## src/rtl/catv_pkg.sv

```systemverilog
// Shared types for the catv_riscv instruction-fetch front end.
package catv_pkg;

  localparam int INSN_BYTES = 4;

  typedef struct packed {
    logic [31:0] addr;
    logic [31:0] insn;
  } fetch_entry_t;

  typedef enum logic {
    ST_BOOT,
    ST_FETCH
  } fetch_state_e;

endpackage

```

## src/rtl/catv_fifo.sv

```systemverilog
// Small circular FIFO with synchronous flush; flush beats a same-cycle push.
module catv_fifo #(
  parameter int  DEPTH = 2,
  parameter type T     = logic [31:0]
) (
  input  logic                         clk,
  input  logic                         rst_n,
  input  logic                         push,
  input  T                             push_data,
  input  logic                         pop,
  output T                             pop_data,
  input  logic                         flush,
  output logic                         full,
  output logic                         empty,
  output logic [$clog2(DEPTH+1)-1:0]   count
);

  localparam int PW = (DEPTH > 1) ? $clog2(DEPTH) : 1;
  localparam int CW = $clog2(DEPTH + 1);

  T              mem [DEPTH];
  logic [PW-1:0] wr_ptr, rd_ptr;
  logic [CW-1:0] cnt;
  logic          do_push, do_pop;

  // Pointers wrap explicitly so non-power-of-two depths work.
  function automatic logic [PW-1:0] nxt(input logic [PW-1:0] p);
    return (p == PW'(DEPTH - 1)) ? '0 : p + 1'b1;
  endfunction

  assign do_push = push & ~full;
  assign do_pop  = pop & ~empty;

  always_ff @(posedge clk or negedge rst_n) begin
    if (!rst_n) begin
      wr_ptr <= '0;
      rd_ptr <= '0;
      cnt    <= '0;
    end else if (flush) begin
      wr_ptr <= '0;
      rd_ptr <= '0;
      cnt    <= '0;
    end else begin
      if (do_push) wr_ptr <= nxt(wr_ptr);
      if (do_pop)  rd_ptr <= nxt(rd_ptr);
      cnt <= cnt + CW'(do_push) - CW'(do_pop);
    end
  end

  always_ff @(posedge clk) begin
    if (do_push && !flush) mem[wr_ptr] <= push_data;
  end

  assign pop_data = mem[rd_ptr];
  assign full     = (cnt == CW'(DEPTH));
  assign empty    = (cnt == '0);
  assign count    = cnt;

  a_no_overflow: assert property (@(posedge clk) disable iff (!rst_n) push |-> !full);

endmodule

```

## src/rtl/catv_prefetch_buffer.sv

```systemverilog
// Instruction prefetch buffer: sequential word fetch from BOOT_ADDR, FIFO of
// {pc, insn} toward decode, flush-and-redirect on branch.
module catv_prefetch_buffer
  import catv_pkg::*;
#(
  parameter logic [31:0] BOOT_ADDR  = 32'h0000_0180,
  parameter int          FIFO_DEPTH = 2
) (
  input  logic        clk,
  input  logic        rst_n,
  input  logic        fetch_enable_i,
  input  logic        branch_i,
  input  logic [31:0] branch_addr_i,
  output logic        instr_valid_o,
  input  logic        instr_ready_i,
  output logic [31:0] instr_rdata_o,
  output logic [31:0] instr_addr_o,
  output logic [31:0] insn_addr_o,
  output logic        insn_valid_o,
  input  logic        insn_ready_i,
  input  logic [31:0] insn_data_i,
  input  logic        insn_rvalid_i,
  output logic        busy_o
);

  localparam int CW = $clog2(FIFO_DEPTH + 1);

  fetch_state_e  state_q, state_d;
  logic [31:0]   fetch_addr_q, pc_q;
  logic          outstanding_q, discard_q;
  logic [CW-1:0] count;
  logic [CW:0]   used;
  logic          full, empty, pop, push, rsp, req, handshake, credit_ok;
  fetch_entry_t  push_entry, head;
  logic          unused_branch_lsbs;

  assign unused_branch_lsbs = ^branch_addr_i[1:0];

  // Credit: entries held plus the one in flight, minus what decode takes now.
  assign pop       = ~empty & instr_ready_i;
  assign used      = {1'b0, count} + (CW+1)'(outstanding_q) - (CW+1)'(pop);
  assign credit_ok = used < (CW+1)'(FIFO_DEPTH);

  always_comb begin
    state_d = state_q;
    req     = 1'b0;
    case (state_q)
      ST_BOOT:  state_d = ST_FETCH;
      ST_FETCH: req = fetch_enable_i & ~branch_i & credit_ok;
    endcase
  end

  always_ff @(posedge clk or negedge rst_n) begin
    if (!rst_n) state_q <= ST_BOOT;
    else        state_q <= state_d;
  end

  assign insn_valid_o = req;
  assign insn_addr_o  = req ? {fetch_addr_q[31:2], 2'b00} : 32'h0;
  assign handshake    = req & insn_ready_i;

  // rvalid is only meaningful when we actually have a request in flight.
  assign rsp        = insn_rvalid_i & outstanding_q;
  assign push       = rsp & ~discard_q & ~branch_i;
  assign push_entry = '{addr: pc_q, insn: insn_data_i};

  always_ff @(posedge clk or negedge rst_n) begin
    if (!rst_n) begin
      fetch_addr_q  <= {BOOT_ADDR[31:2], 2'b00};
      pc_q          <= '0;
      outstanding_q <= 1'b0;
      discard_q     <= 1'b0;
    end else begin
      outstanding_q <= handshake;
      discard_q     <= (handshake & branch_i) | (discard_q & ~rsp);
      if (handshake) pc_q <= fetch_addr_q;
      if (branch_i)
        fetch_addr_q <= {branch_addr_i[31:2], 2'b00};
      else if (handshake)
        fetch_addr_q <= fetch_addr_q + 32'(INSN_BYTES);
    end
  end

  catv_fifo #(
    .DEPTH (FIFO_DEPTH),
    .T     (fetch_entry_t)
  ) u_fifo (
    .clk       (clk),
    .rst_n     (rst_n),
    .push      (push),
    .push_data (push_entry),
    .pop       (pop),
    .pop_data  (head),
    .flush     (branch_i),
    .full      (full),
    .empty     (empty),
    .count     (count)
  );

  assign instr_valid_o = ~empty;
  assign instr_rdata_o = empty ? 32'h0 : head.insn;
  assign instr_addr_o  = empty ? 32'h0 : head.addr;
  assign busy_o        = outstanding_q | ~empty;

endmodule
```

## config.mk

```make
export PLATFORM = asap7
export DESIGN_NAME = catv_prefetch_buffer
export DESIGN_NICKNAME = d
export VERILOG_FILES = /design/src/rtl/catv_pkg.sv /design/src/rtl/catv_fifo.sv /design/src/rtl/catv_prefetch_buffer.sv
export SDC_FILE = /design/constraint.sdc
export NUM_CORES = 1
export LEC_CHECK = 0
export BUFFER_PORTS_ARGS = -buffer_cell BUFx2_ASAP7_75t_R
export CAP_MARGIN = 10
export CORE_MARGIN = 1
export CORE_UTILIZATION = 40
export CORNER = TC
export DETAILED_ROUTE_END_ITERATION = 8
export SYNTH_ARGS = -nofsm -noshare
export SYNTH_HDL_FRONTEND = slang
export SYNTH_SLANG_ARGS = --single-unit
```

## constraint.sdc

```tcl
# times in ps, capacitances in fF
create_clock -name clk -period 475 [get_ports clk]
set_input_delay 47.5 -clock clk [delete_from_list [all_inputs] [get_ports clk]]
set_output_delay 47.5 -clock clk [all_outputs]
set_load 1 [all_outputs]
```

[Word level (Yosys, flattened, before mapping)]
Memory sizes are Yosys's and may differ from the RTL's.
Index checks and enable logic that the tools add are counted.
Widths: inputs -> output; s select.
Storage, ports and cells
  word-level logic and storage cells: 57
  input port bits: 71
  output and inout port bits: 99
  register bits: 71
  memories: 1
  bits in writable memories: 128
Operators by class
  bitwise operators: 18
  eq/ne operators: 1
  order comparisons: 1
  add/subtract/negate cells: 7
  multiplexer cells: 15
  reductions and logical operators: 6
Memory list
  u_fifo.mem: depth 2, width 64, rd ports 1, clocked after Yosys merged registers in 0, write ports 1, RTL line catv_fifo.sv:21  | T mem [DEPTH];
Operator list (count)
  $mux 32: 5
  $add 32x3->32 const B: 1
  $and 1x1->1: 11
  $mux 1: 9
  $reduce_bool 2->1: 3
  $not 1->1: 5
  $add 2x1->3: 1
  $lt 3x2->1 const B: 1
  $sub 3x1->3: 1
  $add 1x1->1 const B: 2
  $add 2x1->2: 1
  $eq 2x2->1 const B: 1
  $logic_not 2->1: 1
  $mux 2: 1
  $or 1x1->1: 2
  $sub 2x1->2: 1
  $logic_and 1x1->1: 1
  $logic_not 1->1: 1

[Depth between registers and ports, before layout]
Gate-level depths: netlist (run 1).
  depth in word-level cells: 10
  mapped depth: 9
  gate-level depth less buffers: 6

[Hierarchy]
Synthesis (run 1) repeated with hierarchy kept, for this count alone.
Second synthesis, totals
  cell total of the unflattened synthesis: 1144
  area total of the unflattened synthesis: 146.835 um^2
By module, submodules not included
  catv_fifo: area each 87.961 um^2, instances 1, seq. area each 38.841 um^2, cells an instance 667
  catv_prefetch_buffer: area each 58.874 um^2, instances 1, seq. area each 23.882 um^2, cells an instance 477

[Worst setup path before layout (run 1)]
OpenSTA, ideal clock, no wires.
  path kind: register to register
  start: register fetch_addr_q[5]
  end: register fetch_addr_q[28]
  clock period less this slack: 318.0 ps
  buffers on the path: 2
  required time: 466.3 ps
  arrival: 309.3 ps
  slack: 157.0 ps
  cell stages (with the launch flop): 8
  library setup time: 8.7 ps
  cell sequence: DFFASRHQNx1 OR5x1 BUFx3 OR4x1 BUFx6f OR4x1 AO21x1 AO221x1
On the way
  longest elaborated chain between the ends: 3
RTL lines
  from (decl): RTL line catv_prefetch_buffer.sv:29  | logic [31:0] fetch_addr_q, pc_q;
  from (signal assigned): RTL line catv_prefetch_buffer.sv:69  | fetch_addr_q <= {BOOT_ADDR[31:2], 2'b00};
  from (signal assigned): RTL line catv_prefetch_buffer.sv:78  | fetch_addr_q <= {branch_addr_i[31:2], 2'b00};
  from (signal assigned): RTL line catv_prefetch_buffer.sv:80  | fetch_addr_q <= fetch_addr_q + 32'(INSN_BYTES);
  $add 32x3->32: RTL line catv_prefetch_buffer.sv:80
  $mux 32: RTL line catv_prefetch_buffer.sv:79  | else if (handshake)
  $mux 32: RTL line catv_prefetch_buffer.sv:77  | if (branch_i)
No other way between the ends. The select of a mux whose other input is x is not followed.
A chain may end at the register's enable or synchronous reset.

[Final worst setup path (run 1)]
  start: register u_fifo.cnt[0], in the netlist u_fifo.count[0]
  end: output port insn_addr_o[4]
On the way
  longest elaborated chain between the ends: 8
  elaborated cells on any way between the ends: 9
  classes of those cells: add/sub: 2; order compare: 1; mux: 2; bitwise: 3; reduce/logical: 1
RTL lines
  from (decl): RTL line catv_fifo.sv:23  | logic [CW-1:0] cnt;
  from (signal assigned): RTL line catv_fifo.sv:46  | cnt <= cnt + CW'(do_push) - CW'(do_pop);
  branches (longest 3 deep; another with $add 2x1->3)
  $sub 3x1->3 (*): RTL line catv_prefetch_buffer.sv:41  | assign used = {1'b0, count} + (CW+1)'(outstanding_q) - (CW+1)'(pop);
  $lt 3x2->1 (*): RTL line catv_prefetch_buffer.sv:42  | assign credit_ok = used < (CW+1)'(FIFO_DEPTH);
  $and 1x1->1 (*): RTL line catv_prefetch_buffer.sv:49  | ST_FETCH: req = fetch_enable_i & ~branch_i & credit_ok;
  $mux 1 (*): RTL line catv_prefetch_buffer.sv:47  | case (state_q)
  $mux 32 (*): RTL line catv_prefetch_buffer.sv:59  | assign insn_addr_o = req ? {fetch_addr_q[31:2], 2'b00} : 32'h0;
  to (decl): RTL line catv_prefetch_buffer.sv:18  | output logic [31:0] insn_addr_o,
Every way passes the cells marked *.

==> reports/metrics.cfg, run 1 <==
[outcome]
status = complete, but fails checks
violations = hold timing

[power_and_ir_drop]
finalPower_mw = 1.23
powerDensity_nw_per_um2 = 7570
irDropWorstVdd_mv = 2.66
power_leakage_nw = 140

[layout]
layout-drive-gt1-share_pct = 40.1
final_area_um2 = 162
final_common_cell = BUFx2
diodes = 0
final_nets = 1365
area_growth_pct = 21.2
stdcell_count = 1441
layout_common_cells = BUFx2, DFFHQNx1, NAND2x1

[synth]
synth_area_per_cell_um2 = 0.133
synth_top_area_share_pct = 27.0
yosysSeqAreaShare_pct = 46.0
synth_top_area_cell = DFFHQNx1
synth_cells = 1008
yosysWarnings = 1
yosys_register_bits = 191
synthFlopType = DFFHQNx1
ys_top_cells_by_area = DFFHQNx1, DFFASRHQNx1, NAND2x1
async_flop_share_pct = 35.1
synth_cell_types = 32
syn-cell-area_um2 = 134

[global_routing]
grt_usage_pct = 8.35
overflow = 0
grt_pass1_vias = 9006
grt_max_degree = 71
grt_first_pass_wirelength_um = 4470

[sta]
setup_total_negative_slack_ps = 0
rsz0062_at_grt = no
relSlewSlack_pct = 18.5
final.setup_skew_ps = 7.74
hold_slack_ps = -3.95
worstMarginPinSlew_ps = 261
fin_crit_ps = 449
setup_ws_ps = 26.3
hold_viol = 2
fmax_mhz = 2230
fin_crit_sh_pct = 94.5
finalMaxSlewViolations = 0
setup_violations = 0

[routing]
wire_per_inst_um = 1.95
drtAntennaViolNets = 0
vias_per_cell = 6.73
drc = 0
drt-total-wl_um = 2820
first_pass_iters = 4
via_count = 9700
drtIter0Drc = 227

[worst_hold_path]
hp-class = in2async

[worst_setup_path]
worstSetupPathType = reg2out
start_kind = flop
crit_family = buffers and inverters
path_cells = INVx1, OA21x2, AO21x1, OAI21x1, BUFx3, NOR2x1, BUFx2
arrival_ps = 401
crit_fanout = 31
critPathRequiredTime_ps = 428
end_kind = output pin
critical_path_buf_inv_count = 3
cp_slowest_cell = DFFASRHQNx1
cpPeakStageDelay_ps = 87

[clock_network]
cts_buffers = 17
clock_sinks = 191
path_clk_slew_ps = 20
cts_root_buf = BUFx4
clk_path_buf_depth = 2
cts_tree = built
clock_latency_ps = 88
h-tree-depth = 4
cts_setup_buffers = 0

[floorplanning]
die_w_um = 20.3
ios = 170
rows = 67
start_util_pct = 40.6
die_y_um = 20.3
core-area_um2 = 330
dieArea_um2 = 412

[flow_run]
drv_cap = 0

[place]
port_buffers = 163
place_area_um2 = 148
dp.cells = 1304
place_ws_ps = 103
place_hpwl_um = 1850
gp_congestion = 0.538

final cells by class:
cell class / instances / area (µm²)
Multi-Input combinational cell: 627 / 61.5
Fill cell: 1764 / 168
Clock buffer: 23 / 5.31
Tie cell: 72 / 3.15
Tap cell: 134 / 3.91
Clock inverter: 9 / 1.57
Inverter: 105 / 4.61
Sequential cell: 191 / 61.6
Timing Repair Buffer: 280 / 20.8
stage by stage:
stage	hold WS (ps)	util, %
2_1_floorplan	20.8	-
3_3_place_gp	53.3	44.8
3_5_place_dp	53.7	44.8
4_1_cts	0.00561	49.1
5_1_grt	0.256	49.2
6_report	-3.95	49.2
repair_timing:
item,4_1_cts,5_1_grt
hold buffers,101,4
resized for setup,0,0
endpoints found under the hold margin,93,4
cells by family after synthesis:
| logic type | after synthesis | synth area share [%] |
|---|---|---|
| other | 2 | 0.0653 |
| buffers and inverters | 188 | 8.05 |
| and+or+nand+nor | 331 | 22.3 |
| AOI/OAI and AO/OA | 292 | 23.2 |
| DFF | 191 | 46.0 |
| xor gates and xnor gates | 4 | 0.479 |
flip-flops by register name (all words and copies together), names as in the netlist:
signal         flops
discard_q          1
fetch_addr_q      30
outstanding_q      1
pc_q              30
state_q            1
u_fifo.count       2
u_fifo.mem       124
u_fifo.rd_ptr      1
u_fifo.wr_ptr      1
cells in the mapped netlist, types with 3 or more instances:
master / n
DFFHQNx1: 124
NAND2x1: 122
INVx1: 105
AO21x1: 96
BUFx2: 77
NOR2x1: 77
AND2x2: 68
OA211x2: 68
DFFASRHQNx1: 67
OA21x2: 60
AOI21x1: 36
OR3x1: 16
AO32x1: 13
AND3x1: 12
OR4x1: 11
AO221x1: 10
OR2x2: 8
BUFx3: 5
NOR3x1: 5
AND4x1: 4
XNOR2x2: 4
AND5x1: 3
AO22x1: 3
OR5x1: 3
report_power, final:
part           switching, mW  total [mW]  internal [mW]
Clock                  0.190       0.439          0.249
Sequential            0.0625       0.600          0.537
Combinational         0.0815       0.190          0.109
routing by layer:
| metal | global-route usage (%) | wire, µm | up-vias | part of all wire [%] |
|---|---|---|---|---|
| M4 | 2.28 | 231 | 98 | 8.2 |
| M1 | - | - | 3846 | - |
| M6 | 0 | 0 | 0 | 0 |
| M2 | 21.1 | 1230 | 5301 | 44 |
| M3 | 15.5 | 1280 | 455 | 45 |
| M7 | 0 | 0 | - | 0 |
| M5 | 2.07 | 80 | 0 | 2.8 |
worst paths after layout:
path,startpoint,end,slack [ps],cells after the start
setup / recovery,u_fifo.count[0],insn_addr_o[4],26,7
hold / removal,rst_n,fetch_addr_q[19],-4,1
setup reg to reg,fetch_addr_q[2],fetch_addr_q[25],102,5
hold reg to reg,u_fifo.mem[0][55],u_fifo.mem[0][55],53,1
max in group asynchronous,rst_n,fetch_addr_q[8],351,1
min in group clk,branch_addr_i[29],fetch_addr_q[29],6,3
worst reg2reg max path, delay by kind of cell (launching register included):
family / cells / stage delay, ps
flip-flops: 1 / 82
XOR/XNOR: 1 / 32
AND/OR/NAND/NOR: 3 / 217
AO/OA/AOI/OAI: 1 / 23
No activity file was read; power rests on OpenSTA's default activity.
==> inputs of run 2 (changes only) <==
- PLACE_DENSITY: default -> 0.68
==> run 2 against run 1 <==
The flow now finishes without violations. Sequential share of layout area rose by 0.078 points. Via count is 0.44% higher. Wire length down 1.3%. First-iteration DRC count grew 19%. Sequential cell count did not move. Largest cell class unchanged.
==> reports/metrics.cfg, run 2 (same netlist as run 1, synthesis figures left out) <==
[clock_network]
path_clk_slew_ps = 20
clk_path_buf_depth = 2
clock_sinks = 191
h-tree-depth = 4
cts_tree = built
clock_latency_ps = 87
cts_root_buf = BUFx4
cts_resized = 0
cts_buffers = 17

[worst_setup_path]
arrival_ps = 369
start_kind = flop
reg2reg_depth = 5
critPathRequiredTime_ps = 428
worstSetupPathType = reg2out
r2r_end = fetch_addr_q[31]
regToRegStartpoint = fetch_addr_q[2]
r2r_slack_ps = 97
end_kind = output pin
cp-endpoint = insn_addr_o[7]
crit_fanout = 31
startpoint = u_fifo.count[0]

[floorplanning]
die_w_um = 20.3
dieArea_um2 = 412
core-area_um2 = 330
ios = 170
die_y_um = 20.3
start_util_pct = 40.6
rows = 67

[power_and_ir_drop]
powerDensity_nw_per_um2 = 7530
switchingPower_mw = 0.333
irDropWorstVdd_mv = 2.47
swShare_pct = 27.3
power_frac_comb_pct = 15.6
intPower_mw = 0.886
clockPowerShare_pct = 35.2
pwr-share-seq_pct = 49.2
finalPower_mw = 1.22
power_leakage_nw = 140

[layout]
fill_cells = 1704
seq_area_um2 = 61.6
layout-drive-gt1-share_pct = 40.1
final_common_cell = BUFx2
layout_common_cells = BUFx2, DFFHQNx1, NAND2x1
area_growth_pct = 21.0
top_regs = u_fifo.mem: 124 flops, fetch_addr_q: 30 flops, pc_q: 30 flops
largest_reg_flops = 124
final_nets = 1366
multi_input_area_um2 = 61.5
regMostFlops = u_fifo.mem
diodes = 0

[routing]
via_count = 9743
drt-total-wl_um = 2780
first_pass_iters = 4
wire_per_inst_um = 1.93
drtAntennaViolNets = 0
drc = 0
drtIter0Drc = 271
vias_per_cell = 6.76

[global_routing]
grt_first_pass_wirelength_um = 4400
grt_max_degree = 95
grt_usage_pct = 8.18
grt_pass1_vias = 8783
overflow = 0

[sta]
fin_crit_sh_pct = 87.6
setup_violations = 0
setup_total_negative_slack_ps = 0
setup_ws_ps = 58.7
finalMaxSlewViolations = 0
fin_crit_ps = 416
rsz0062_at_grt = no
fmax_mhz = 2400
hold_viol = 0
relSlewSlack_pct = 29.1
final.setup_skew_ps = 7.18
worstMarginPinSlew_ps = 227

[worst_hold_path]
hp-class = in2reg

[place]
port_buffers = 163
place_hpwl_um = 1790
place_ws_ps = 104
gp_congestion = 0.548

[outcome]
status = complete, no violations

[flow_run]
drv_cap = 0

-- run 2: area by class of cell --
type | count | share of cell area [%]
Clock buffer | 22 | 3.14
Clock inverter | 10 | 0.873
Inverter | 105 | 2.83
Multi-Input combinational cell | 627 | 38.0
Sequential cell | 191 | 38.0
Tap cell | 134 | 2.41
Tie cell | 72 | 1.94
Timing Repair Buffer | 281 | 12.8
-- run 2: layer usage --
layer | up-vias | wire [µm] | GRT usage (%) | share of wire, %
M7 | - | 0 | 0 | 0
M6 | 0 | 0 | 0 | 0
M5 | 0 | 80 | 2.00 | 2.9
M4 | 92 | 284 | 2.87 | 10
M3 | 535 | 1250 | 15.1 | 45
M2 | 5268 | 1160 | 20.2 | 42
M1 | 3848 | - | - | -
-- run 2: per-stage QoR --
step / util [%] / area, µm² / cells / hold slack, ps
5_1_grt: 49.1 / 162 / 1442 / 1.41
4_1_cts: 49.0 / 162 / 1439 / 0.120
6_report: 49.1 / 162 / 1442 / 5.65
2_1_floorplan: - / 137 / 1078 / 20.8
3_5_place_dp: 44.7 / 148 / 1303 / 53.7
3_3_place_gp: 44.7 / 148 / 1303 / 53.3
-- run 2: critical path, cell delays in order (launching register included) --
cell,delay (ps)
DFFASRHQNx1,87
INVx1,20
OA21x2,27
AO21x1,28
OAI21x1,17
BUFx6f,35
NOR2x1,23
BUFx2,25
-- run 2: worst min path at each step --
stage          cells past startpoint               from           endpoint  slack (ps)
2_1_floorplan                      0              rst_n    fetch_addr_q[7]          21
3_3_place_gp                       1  u_fifo.mem[0][59]  u_fifo.mem[0][59]          53
3_5_place_dp                       1  u_fifo.mem[0][59]  u_fifo.mem[0][59]          54
4_1_cts                            3  branch_addr_i[13]   fetch_addr_q[13]         0.1
5_1_grt                            3  branch_addr_i[19]   fetch_addr_q[19]           1
6_report                           3  branch_addr_i[29]   fetch_addr_q[29]           6
-- run 2: power groups by stage --
stage | Sequential (mW) | Combinational, mW | Clock (mW)
2_1_floorplan | 0.603 | 0.146 | 0
3_3_place_gp | 0.614 | 0.174 | 0
3_5_place_dp | 0.615 | 0.175 | 0
4_1_cts | 0.600 | 0.191 | 0.434
5_1_grt | 0.604 | 0.202 | 0.447
6_report | 0.600 | 0.191 | 0.429
-- run 2: what timing repair did --
item,CTS,global route
hold buffers,104,3
hold endpoints to repair,121,3
setup buffers,0,0
==> inputs of run 3 (changes only) <==
- CTS_BUF_LIST: default -> BUFx4_ASAP7_75t_R BUFx8_ASAP7_75t_R
- CTS_CLUSTER_DIAMETER: default -> 15
- GPL_ROUTABILITY_DRIVEN: default -> 1
==> run 3 against run 2 <==
Sequential share of layout area rose by 0.69 points. Non-clock buffer count fell by 15. Die area did not move. Combinational power barely moved. Highest routed layer unchanged.
==> reports/metrics.cfg, run 3 (same netlist as run 1, synthesis figures left out) <==
[outcome]
status = complete, no violations

[worst_setup_path]
reg2reg_depth = 5
r2r_end = fetch_addr_q[31]
cp_slowest_cell = DFFASRHQNx1
regToRegStartpoint = fetch_addr_q[2]
path_cells = INVx1, OA21x2, AO21x1, OAI21x1, BUFx6f, NOR2x1, BUFx2
arrival_ps = 366
start_kind = flop
crit_fanout = 31
crit_family = flip-flops
critPathRequiredTime_ps = 428
worstSetupPathType = reg2out
r2r_slack_ps = 97
critical_path_buf_inv_count = 3
end_kind = output pin
cpPeakStageDelay_ps = 88

[sta]
final.setup_skew_ps = 6.64
relSlewSlack_pct = 27.7
fmax_mhz = 2420
finalMaxSlewViolations = 0
hold_viol = 0
fin_crit_ps = 413
worstMarginPinSlew_ps = 231
setup_violations = 0
setup_total_negative_slack_ps = 0
rsz0062_at_grt = no
fin_crit_sh_pct = 87.0

[routing]
wire_per_inst_um = 1.93
via_count = 9685
first_pass_iters = 3
dr_wl_m4_um = 286
drtIter0Drc = 252
dr_wl_m3_um = 1240
drtAntennaViolNets = 0
drc = 0
m2Wirelength_um = 1150
vias_per_cell = 6.79
drt-total-wl_um = 2760

[power_and_ir_drop]
power_leakage_nw = 136
irDropWorstVdd_mv = 2.18
powerDensity_nw_per_um2 = 6940

[clock_network]
clock_latency_ps = 82
cts_buffers = 17
cts_tree = built
cts_root_buf = BUFx4
clk_path_buf_depth = 2
h-tree-depth = 4
path_clk_slew_ps = 23
clock_sinks = 191

[place]
place_hpwl_um = 1790
place_area_um2 = 148
port_buffers = 163
dp.cells = 1303
gp_congestion = 0.548

[floorplanning]
die_y_um = 20.3
start_util_pct = 40.6
rows = 67
ios = 170
die_w_um = 20.3
dieArea_um2 = 412
core-area_um2 = 330

[layout]
final_area_um2 = 159
area_growth_pct = 18.8
fill_cells = 1701
largest_reg_flops = 124
top_regs = u_fifo.mem: 124 flops, fetch_addr_q: 30 flops, pc_q: 30 flops
seq_area_um2 = 61.6
multi_input_area_um2 = 61.5
layout_common_cells = BUFx2, DFFHQNx1, NAND2x1
regMostFlops = u_fifo.mem
final_nets = 1351
stdcell_count = 1427
final_common_cell = BUFx2
fin_util_pct = 48.2
diodes = 0
layout-drive-gt1-share_pct = 39.4

[flow_run]
drv_cap = 0

[global_routing]
grt_max_degree = 95
grt_usage_pct = 8.05
overflow = 0
grt_pass1_vias = 8596
grt_first_pass_wirelength_um = 4320

[worst_hold_path]
hold_depth = 3
hp-class = in2reg
hold_end = u_fifo.mem[0][2]
hold_start = insn_data_i[2]

==> run 3: per-stage QoR <==
step / worst slack, ps / power (mW) / hold slack [ps]
after floorplan: 157 / 0.749 / 20.8
after global placement: 107 / 0.788 / 53.3
after detailed placement: 104 / 0.790 / 53.7
after CTS: 66.6 / 1.11 / 0.0810
after global routing: 41.8 / 1.14 / 0.215
final: 61.9 / 1.10 / 6.32
==> run 3: worst max-delay path by stage <==
stage,endpoint,start,slack [ps],depth (start not counted)
after floorplan,fetch_addr_q[28],fetch_addr_q[5],157,7
after global placement,fetch_addr_q[25],fetch_addr_q[5],107,5
after detailed placement,fetch_addr_q[25],fetch_addr_q[5],104,5
after CTS,insn_addr_o[7],u_fifo.count[0],67,7
after global routing,insn_addr_o[7],u_fifo.count[0],42,7
final,insn_addr_o[7],u_fifo.count[0],62,7
==> run 3: layer usage <==
layer / up-vias / share of wire, % / GRT usage, %
M7: - / 0 / 0
M3: 534 / 45 / 14.8
M2: 5242 / 42 / 19.7
M1: 3818 / - / -
M5: 0 / 2.9 / 2.04
M4: 91 / 10 / 3.01
M6: 0 / 0 / 0
==> run 3: timing repair <==
| item | 4_1_cts | 5_1_grt |
|---|---|---|
| gates resized for setup | 0 | 0 |
| setup buffers | 0 | 0 |
| hold buffers | 71 | 21 |
| hold endpoints to repair | 102 | 21 |
| endpoints found under the setup margin | 0 | 0 |
==> run 3: layout make-up <==
type	count	area share [%]
Clock buffer	17	1.82
Clock inverter	15	1.13
Inverter	105	2.89
Multi-Input combinational cell	627	38.7
Sequential cell	191	38.7
Tap cell	134	2.46
Tie cell	72	1.98
Timing Repair Buffer	266	12.4
==> run 3: worst register-to-register path, stage delays in order, from the launching register on <==
cell and delay (ps):
DFFASRHQNx1 83, OR5x1 75, OR4x1 86, OR3x1 55
OA211x2 35, OR4x1 36
==> run 3: power by group <==
group | internal, mW | leakage (nW) | total [mW] | switching (mW)
Combinational | 0.108 | 90.7 | 0.188 | 0.0806
Sequential | 0.536 | 39.3 | 0.598 | 0.0625
Clock | 0.134 | 5.58 | 0.317 | 0.183
Total | 0.777 | 136 | 1.10 | 0.327
